==> src/rtl/mprj_enable_seq.sv <==
// -----------------------------------------------------------------------------
// mprj_enable_seq
//
// Purpose
//   Staged power-up / power-down sequencer for the user-project enables.
//   The WIDTH enable lines are switched in groups of GROUP bits, one group
//   every STEP clock cycles, so the user area never sees all of its enables
//   toggle on a single edge. Every enable is additionally gated by its own
//   tie-high input, and any loss of a tie-high while the block is active drops
//   all enables at once and latches a fault.
//
// Ports
//   wb_clk_i   in   1      single clock, all state changes on its rising edge
//   wb_rstn_i  in   1      synchronous active-low reset
//   HI         in   WIDTH  tie-high vector, every bit expected to be 1
//   start      in   1      level request to ramp enables up (looked at in IDLE)
//   stop       in   1      level request to ramp enables down
//   fault_clr  in   1      fault-clear request (looked at in FAULT)
//   en_o       out  WIDTH  registered gated enables toward the user area
//   ready      out  1      all groups enabled (ON)
//   busy       out  1      sequencing in progress (CHECK, RAMP_UP, RAMP_DOWN)
//   fault      out  1      sticky fault flag (FAULT)
//   dbg_state  out  3      current FSM state encoding, for observation only
//
// Request semantics
//   There is no valid/ready handshake here: start, stop and fault_clr are
//   level requests sampled on every rising edge. A request is acted on only
//   in the states listed above; outside those states it is simply ignored and
//   nothing is queued. When start and stop are both high, stop wins. A tie-high
//   failure outranks any request.
//
// Output timing
//   en_o, ready and busy are registered from the current state and group
//   counter, so they trail the FSM by one edge. The fault path is the
//   exception: entering FAULT clears en_o and ready and sets fault on the same
//   edge the FSM moves, so enables drop as early as possible.
// -----------------------------------------------------------------------------
module mprj_enable_seq #(
  parameter int WIDTH = 463,
  parameter int GROUP = 32,
  parameter int STEP  = 16
) (
  input  logic             wb_clk_i,
  input  logic             wb_rstn_i,
  input  logic [WIDTH-1:0] HI,
  input  logic             start,
  input  logic             stop,
  input  logic             fault_clr,
  output logic [WIDTH-1:0] en_o,
  output logic             ready,
  output logic             busy,
  output logic             fault,
  output logic [2:0]       dbg_state
);

  // Number of groups; the last one may be partial.
  localparam int NG   = (WIDTH + GROUP - 1) / GROUP;
  localparam int GC_W = $clog2(NG + 1);
  localparam int SC_W = (STEP > 1) ? $clog2(STEP) : 1;

  localparam logic [GC_W-1:0] GC_ONE  = GC_W'(1);
  localparam logic [GC_W-1:0] GC_LAST = GC_W'(NG - 1);
  localparam logic [SC_W-1:0] SC_LAST = SC_W'(STEP - 1);

  typedef enum logic [2:0] {
    IDLE      = 3'd0,
    CHECK     = 3'd1,
    RAMP_UP   = 3'd2,
    ON        = 3'd3,
    RAMP_DOWN = 3'd4,
    FAULT     = 3'd5
  } state_t;

  state_t          state_q, state_d;
  logic [GC_W-1:0] gc_q, gc_d;   // number of groups currently enabled, 0..NG
  logic [SC_W-1:0] sc_q, sc_d;   // cycles spent on the current group, 0..STEP-1
  logic            hi_ok_q;      // all tie-highs present, one cycle behind HI
  logic [WIDTH-1:0] grp_en;      // per-bit "my group is below gc" mask

  // Saturating decrement keeps gc from wrapping below zero even if an
  // unexpected state/counter combination is ever reached.
  function automatic logic [GC_W-1:0] gc_dec(input logic [GC_W-1:0] v);
    return (v == '0) ? '0 : v - GC_ONE;
  endfunction

  // ---------------------------------------------------------------------------
  // Next-state and counter logic
  // ---------------------------------------------------------------------------
  always_comb begin
    state_d = state_q;
    gc_d    = gc_q;
    sc_d    = '0;    // sc only runs while ramping

    unique case (state_q)
      IDLE: begin
        gc_d = '0;
        if (start && !stop) state_d = CHECK;
      end

      CHECK: begin
        gc_d = '0;
        if (!hi_ok_q) begin
          state_d = FAULT;
        end else if (stop) begin
          state_d = IDLE;
        end else begin
          // First group goes on immediately; a single-group build is done.
          gc_d    = GC_ONE;
          state_d = (NG == 1) ? ON : RAMP_UP;
        end
      end

      RAMP_UP: begin
        if (!hi_ok_q) begin
          state_d = FAULT;
          gc_d    = '0;
        end else if (stop) begin
          // Abort: drop one group now and walk the rest down.
          gc_d    = gc_dec(gc_q);
          state_d = (gc_q <= GC_ONE) ? IDLE : RAMP_DOWN;
        end else if (sc_q == SC_LAST) begin
          if (gc_q >= GC_LAST) begin
            gc_d    = GC_W'(NG);
            state_d = ON;
          end else begin
            gc_d = gc_q + GC_ONE;
          end
        end else begin
          sc_d = sc_q + SC_W'(1);
        end
      end

      ON: begin
        if (!hi_ok_q) begin
          state_d = FAULT;
          gc_d    = '0;
        end else if (stop) begin
          gc_d    = gc_dec(gc_q);
          state_d = (gc_q <= GC_ONE) ? IDLE : RAMP_DOWN;
        end
      end

      RAMP_DOWN: begin
        if (!hi_ok_q) begin
          state_d = FAULT;
          gc_d    = '0;
        end else if (sc_q == SC_LAST) begin
          gc_d = gc_dec(gc_q);
          if (gc_q <= GC_ONE) state_d = IDLE;
        end else begin
          sc_d = sc_q + SC_W'(1);
        end
      end

      FAULT: begin
        gc_d = '0;
        // Clearing only succeeds once the tie-highs are back.
        if (fault_clr && hi_ok_q) state_d = IDLE;
      end

      default: begin
        state_d = IDLE;
        gc_d    = '0;
      end
    endcase
  end

  // ---------------------------------------------------------------------------
  // Group mask: bit b belongs to group b/GROUP and is enabled while that group
  // index is below gc. The last group naturally stops at WIDTH-1.
  // ---------------------------------------------------------------------------
  for (genvar b = 0; b < WIDTH; b++) begin : g_mask
    assign grp_en[b] = (gc_q > GC_W'(b / GROUP));
  end

  // ---------------------------------------------------------------------------
  // State and output registers
  // ---------------------------------------------------------------------------
  always_ff @(posedge wb_clk_i) begin
    if (!wb_rstn_i) begin
      state_q <= IDLE;
      gc_q    <= '0;
      sc_q    <= '0;
      hi_ok_q <= 1'b0;
      en_o    <= '0;
      ready   <= 1'b0;
      busy    <= 1'b0;
      fault   <= 1'b0;
    end else begin
      state_q <= state_d;
      gc_q    <= gc_d;
      sc_q    <= sc_d;
      hi_ok_q <= &HI;
      en_o    <= (state_d == FAULT) ? '0 : (HI & grp_en);
      // ready drops on the very edge that leaves ON.
      ready   <= (state_q == ON) && (state_d == ON);
      busy    <= (state_q == CHECK) || (state_q == RAMP_UP) ||
                 (state_q == RAMP_DOWN);
      fault   <= (state_d == FAULT);
    end
  end

  assign dbg_state = state_q;

endmodule

==> config.mk <==
export PLATFORM = ihp-sg13g2
export DESIGN_NAME = mprj_enable_seq
export DESIGN_NICKNAME = d
export VERILOG_FILES = /design/src/rtl/mprj_enable_seq.sv
export SDC_FILE = /design/constraint.sdc
export NUM_CORES = 1
export LEC_CHECK = 0
export BUFFER_PORTS_ARGS = -buffer_cell sg13g2_buf_2
export CORE_AREA = 24 24 295 298
export CTS_BUF_LIST = sg13g2_buf_8
export DETAILED_ROUTE_END_ITERATION = 6
export DIE_AREA = 0 0 319 322
export PLACE_DENSITY = 0.76
export SETUP_SLACK_MARGIN = 0.4
export SYNTH_ARGS = -nofsm -noshare
export SYNTH_HDL_FRONTEND = slang
export SYNTH_SLANG_ARGS = --single-unit
==> constraint.sdc <==
create_clock -name wb_clk_i -period 2.1 [get_ports wb_clk_i]
set_input_delay 0.42 -clock wb_clk_i [delete_from_list [all_inputs] [get_ports wb_clk_i]]
set_output_delay 0.42 -clock wb_clk_i [all_outputs]
set_load 0.05 [all_outputs]
==> run summary, run 1 <==
Outcome -> finished, violations left
Failing checks -> fanout limit
Total number of vias -> 14.38k
Post-Syn Area -> 0.03105 mm2
R2R Setup Slk -> 0.54 ns
First-pass GRT wire length -> 143400 um
DR vias/cell -> 5.115
Worst-margin pin slew -> 0.4174 ns
Post-DP HPWL -> 96260 um
Fraction of layout cells with a size suffix above 1 -> 37.82%
Die area -> 0.1027 mm2
Max-slew violation count -> 0
Synth top area cells -> dfrbpq_1, and2_1, nand4_1, buf_2, nor4_1
WS Path Type -> flop to flop
CP max stage cell -> dfrbpq_1
TAP cells -> 0
Clk slew on worst S/H paths -> 0.03 ns
Synth warnings -> 1
Die Width -> 319 um
Final Wtd Congestion -> 0.7123
Placed instance area -> 0.04320 mm2
Row count -> 71
Final instance area -> 0.04527 mm2
Core ar. -> 0.07266 mm2
Setup TNS -> 0 ns
CTS sink count -> 478
Routed Antenna Nets -> 0
Hold Path Class -> primary input to flop
DR WL/cell -> 38.80 um
RSZ-0062 raised after global routing -> false
FF-to-FF path depth -> 8
Pre-Repair DR Iteration Count -> 5
Final Instance Count excl. Fillers -> 2811
Final Core Density -> 62.31%
CP Capture Type -> flop
Static leakage -> 2010 nW
Delay-heaviest family, CP -> buffers and inverters
DRT Wirelength -> 109100 um
Logic depth of the worst path, buffers included -> 8
CP arrival -> 1.78 ns
R2R Path Start -> dbg_state[0]
Gate Count Post-Synth -> 1279
Max-fanout violation count -> 1
Root buffer cell -> buf_8
Most area-hungry cell type in the Yosys netlist -> dfrbpq_1
Htree depth -> 4
Avg Inst Size Synth -> 24.27 um2
Crit share post-route -> 74.45%
Hold_buf cts -> 0
Sequential element share of the synthesized area -> 75.43%
TritonCTS clock tree -> built
Clock Skew -> 0.009727 ns
Fin crit period -> 1.564 ns
Port bufs -> 936
Boundary Pins -> 937
Synthesis-stage register bit count -> 478
Worst VDD drop -> 9.474 mV
Nets@finish -> 3275
CP peak stage delay -> 0.23 ns
CTS Buf Count -> 77
Synth unique cells -> 31
DRC -> 0
Top cell type's share of synthesized area -> 75.43%
Latest clock arrival within the worst-skew pair -> 0.34 ns
Reg-to-reg endpoint -> en_o[10]
Slew headroom -> 83.35%
Worst Setup Start Kind -> flop
Hold path depth -> 2
Setup violators final -> 0
Crit path buffers/inverters -> 3
Number of global-route vias before repair -> 14.79k
CTS Buffer Depth -> 3
Starting Density -> 42.73%
N_diodes -> 0
Total track usage -> 13.25%
MaxCap Viol Count -> 0
Final hold violation count -> 0
Worst hold endpoint -> en_o[55]
Worst path required time -> 2.32 ns
Die height -> 322 um
Largest net degree at the start of global routing -> 17
GR Overflow Total -> 0
Worst Path Max Fanout -> 8
Inst Count DP -> 2721
Crit path top cell by count -> buf_1
Critical-path cell list -> nor2b_1 > o21ai_1 > nand3_1 > buf_2 > buf_1 > a21oi_2 > buf_1 > and2_1
Power per cell area -> 399.1 mW/mm2
Total power -> 18.07 mW
Area grow syn2layout -> 45.81%
Hold_sp -> HI[55]
Drt first-iter violations -> 1029
Max Freq -> 0.6396 GHz
Initial antenna violation count -> 1
metrics by stage:
stage	hold WS (ns)	setup WS, ns
after CTS	0.1949	0.4008
after detailed placement	0.3156	0.05956
after global routing	0.1826	0.4164
after global placement	0.2998	0.05197
final	0.2302	0.5365
after floorplan	0.2817	0.6163
logic make-up (layout without fill, tap and decap cells):
group | after synthesis | after routing | synth area share, %
compound gates | 41 | 41 | 1.379
xor+xnor | 4 | 4 | 0.1870
buf+inv | 62 | 1117 | 1.899
flops | 478 | 478 | 75.43
other cells | 1 | 478 | 0.02338
simple gates | 693 | 693 | 21.09
where the power goes:
group	switching, mW	internal [mW]	total, mW
Combinational	0.374	0.260	0.634
Sequential	0.00407	12.3	12.3
Clock	2.27	2.84	5.11
Total	2.64	15.4	18.1
cells in the final DEF, fill, tap and decap left out, types with 4 or more instances in the layout:
cell        n
a21o_1      4
a21oi_1    13
a21oi_2     5
and2_1    466
buf_1      65
buf_2     949
buf_8      93
dfrbpq_1  478
inv_1       8
nand2_1    13
nand2b_1    5
nand3_1     6
nand4_1   124
nor2_1     25
nor2_2      9
nor3_1      6
nor4_1     31
o21ai_1    15
tiehi     478
repair_timing:
item	CTS	global route
endpoints found under the hold margin	0	0
setup buffers	0	7
endpoints found under the setup margin	0	161
gates resized for setup	0	3
worst register-to-register path, stage delays in order (launching register included):
cell	delay [ns]
dfrbpq_1	0.23
nor2b_1	0.11
o21ai_1	0.20
nand3_1	0.12
buf_2	0.15
buf_1	0.14
a21oi_2	0.17
buf_1	0.19
and2_1	0.13
worst max path at each step:
stage	slack [ns]	start	to
2_1_floorplan	0.62	fault_clr	en_o[386]
3_3_place_gp	0.05	HI[339]	hi_ok_q
3_5_place_dp	0.06	HI[339]	hi_ok_q
4_1_cts	0.40	dbg_state[0]	en_o[265]
5_1_grt	0.42	dbg_state[0]	en_o[308]
6_report	0.54	dbg_state[0]	en_o[10]
cells in the mapped netlist (all sizes together):
master and number:
inv 7, or4 1, a221oi 2, a21o 4
buf 55, xnor2 2, nor2 34, xor2 2
nor4 32, a21oi 18, dfrbpq 478, nand2 13
nand3 6, nor2b 2, or2 1, nand2b 6
tiehi 1, and2 466, nor3 8, o21ai 15
nand4 124, a22oi 2
flip-flops by register name, indices dropped and copies added, names as in the netlist:
signal / cells
en_o: 463
gc_q: 4
sc_q: 4
dbg_state: 3
busy: 1
fault: 1
hi_ok_q: 1
ready: 1
cell type report:
| cell class | instances | area, um2 |
|---|---|---|
| Multi-Input combinational cell | 738 | 7043 |
| Sequential cell | 478 | 23420 |
| Clock inverter | 2 | 10.89 |
| Inverter | 7 | 39.92 |
| Tie cell | 478 | 3469 |
| Timing Repair Buffer | 1027 | 9379 |
| Fill cell | 3587 | 27390 |
| Clock buffer | 81 | 1911 |
routing by layer:
layer	part of all wire (%)	up-vias	track usage, %	routed length (um)
Metal1	-	7245	-	-
Metal2	51	6725	31.47	55900
Metal3	46	393	22.10	50170
Metal4	2.6	16	0.3817	2813
Metal5	0.16	-	0	179
Note: power is estimated with default switching activity, not from simulation.
==> run 2, diff against run 1 <==
CORE_AREA = not set   (was 24 24 295 298)
CORE_MARGIN = 24   (was not set)
CORE_UTILIZATION = 43   (was not set)
DIE_AREA = not set   (was 0 0 319 322)
PLACE_DENSITY = 0.8   (was 0.76)
clock period = 1.35 ns   (was 2.1 ns; I/O delays follow)
==> run 2 against run 1 <==
Against the previous run:
- the flow finishes with violations (fanout limit, setup timing)
- combinational power grew 96%
- via count is 17% higher
- clock power up 59%
- first-iteration DRC count rose by 61%
- sequential share of layout area shrank 5.4 points
- clock-buffer cell count stayed put
- critical path type unchanged
- critical endpoint is now en_o[236]
==> run summary, run 2 (same netlist as run 1, synthesis figures left out) <==
Outcome -> finished, violations left
Failing checks -> fanout limit, setup timing
Nets@finish -> 3522 (+7.5%)
Die Width -> 316.7 um (-0.72%)
DR vias/cell -> 5.508 (+7.7%)
Fin crit period -> 1.368 ns (-0.1959 ns)
Worst path required time -> 1.55 ns (-0.77 ns)
Clk pwr share -> 28.5% (+0.2 points)
Slew headroom -> 86.79% (+3.4 points)
Largest net degree at the start of global routing -> 17 (unchanged)
Worst Path Max Fanout -> 8 (unchanged)
Top flop regs -> en_o: 463 flops, gc_q: 4 flops, sc_q: 4 flops
Critical-path cell list -> nor2b_1 > o21ai_1 > nand3_1 > buf_4 > nor2_2 > buf_2 > buf_8 > and2_1
Inst Count DP -> 2937 (+7.9%)
MaxCap Viol Count -> 0 (unchanged)
Total track usage -> 14.40% (+1.2 points)
Routed Antenna Nets -> 0 (unchanged)
Final hold violation count -> 0 (unchanged)
Root buffer cell -> buf_8
Leading cell types in the layout, fill and taps excluded -> buf_2, tiehi, and2_1
Max reg flops -> 463 (unchanged)
Static leakage -> 1781 nW (-11%)
GR Overflow Total -> 0 (unchanged)
Row count -> 70 (-1.4%)
CP peak stage delay -> 0.23 ns (about the same)
Total power -> 28.57 mW (+58%)
Die area -> 0.1003 mm2 (-2.4%)
CP max stage cell -> dfrbpq_2
WS Path Type -> flop to flop
CP arrival -> 1.56 ns (-0.22 ns)
CTS sink count -> 478 (unchanged)
Int Pwr -> 24.16 mW (+57%)
Setup ws final -> -0.01765 ns (-0.5541 ns)
Number of global-route vias before repair -> 16.06k (+8.6%)
Post-DP HPWL -> 98370 um (+2.2%)
Worst Setup Start Kind -> flop
Drt first-iter violations -> 1661 (+61%)
DRT Wirelength -> 126200 um (+16%)
Setup violators final -> 1 (+1)
CTS Buf Count -> 77 (unchanged)
Final Instance Count excl. Fillers -> 3058 (+8.8%)
Switching Fraction -> 15.44% (+0.81 points)
Latest clock arrival within the worst-skew pair -> 0.35 ns (about the same)
Setup TNS -> -0.01765 ns (-0.01765 ns)
Boundary Pins -> 937 (unchanged)
Max-fanout violation count -> 1 (unchanged)
Hold Worst Slack -> 0.08787 ns (-0.1423 ns)
CTS Buffer Depth -> 3 (unchanged)
Power per cell area -> 559.4 mW/mm2 (+40%)
DR WL/cell -> 41.26 um (+6.3%)
Crit path buffers/inverters -> 3 (unchanged)
Worst VDD drop -> 11.12 mV (+17%)
Placed instance area -> 0.04553 mm2 (+5.4%)
Worst-margin pin slew -> 0.3312 ns (-0.08621 ns)
Pre-Repair DR Iteration Count -> 5 (unchanged)
Max Freq -> 0.7312 GHz (+14%)
RSZ-0062 raised after global routing -> true
Sw power -> 4.412 mW (+67%)
Core ar. -> 0.07100 mm2 (-2.3%)
Htree depth -> 4 (unchanged)
TritonCTS clock tree -> built
Starting Density -> 43.73% (+1.0 points)
DRC -> 0 (unchanged)
Max-slew violation count -> 0 (unchanged)
Clk slew on worst S/H paths -> 0.04 ns (about the same)
Sequential share of power -> 67.2% (-1.0 points)
Initial antenna violation count -> 0 (-1)
Most flops, register -> en_o
CP Capture Type -> flop
First-pass GRT wire length -> 152500 um (+6.3%)
Hold Path Class -> primary input to flop
Commonest non-fill, non-tap cell in the layout -> buf_2
TAP cells -> 0 (unchanged)
Delay-heaviest family, CP -> simple AND/OR/NAND/NOR gates
Comb pwr share -> 4.3% (+0.8 points)
Final instance area -> 0.05107 mm2 (+13%)
Area grow syn2layout -> 64.49%
N_diodes -> 0 (unchanged)
Fraction of layout cells with a size suffix above 1 -> 42.51% (+4.7 points)
Port bufs -> 936 (unchanged)
Total number of vias -> 16.84k (+17%)
Clock Skew -> 0.01683 ns (+0.007101 ns)
Crit share post-route -> 101.3% (+27 points)
Final Wtd Congestion -> 0.6943 (-2.5%)
Die height -> 316.7 um (-1.6%)
-- run 2: timing repair --
item	in CTS	in global routing
hold buffers	0	0
setup buffers	15	23
endpoints found under the setup margin	917	943
pin swaps	16	24
resized for setup	61	443
-- run 2: through the flow --
stage | setup slack, ns | util, %
after floorplan | 0.03891 | -
after global placement | -0.5492 | 64.12
after detailed placement | -0.5293 | 64.12
after CTS | -0.02090 | 67.93
after global routing | -0.1143 | 71.93
final | -0.01765 | 71.93
-- run 2: layer usage --
metal	vias to the layer above	wire (um)	track usage (%)
Metal1	7764	-	-
Metal2	8026	63020	34.80
Metal3	1016	53250	22.96
Metal4	38	9391	1.021
Metal5	-	516	0.08260
-- run 2: worst reg2reg max path: cells and delay by family, from the launching register on --
kind	cells	stage delay, ns
AND/OR/NAND/NOR	4	0.48
buffers and inverters	3	0.34
AO/OA/AOI/OAI	1	0.17
flip-flops	1	0.23
-- run 2: worst paths after layout --
kind / slack (ns) / from / depth (start not counted) / end
worst max register to register: -0.02 / hi_ok_q / 8 / en_o[236]
worst min register to register: 0.37 / dbg_state[1] / 3 / busy
worst min-delay path: 0.09 / HI[308] / 2 / en_o[308]
worst max-delay path: -0.02 / hi_ok_q / 8 / en_o[236]
-- run 2: layout make-up --
cell class | count | area (um2)
clock inverter | 2 | 10.89
clock buffer | 81 | 1911
sequential | 478 | 23660
tie | 478 | 3469
multi-input combinational | 738 | 7140
inverter | 7 | 39.92
fill | 2749 | 19930
timing repair buffer | 1274 | 14840
-- run 2: power by group through the flow --
stage	registers, mW	logic, mW	clock network, mW
after global routing	19.2	1.33	8.64
final	19.2	1.24	8.14
after global placement	19.4	1.00	0
after floorplan	19.4	0.244	0
after detailed placement	19.4	1.02	0
after CTS	19.2	1.08	7.99
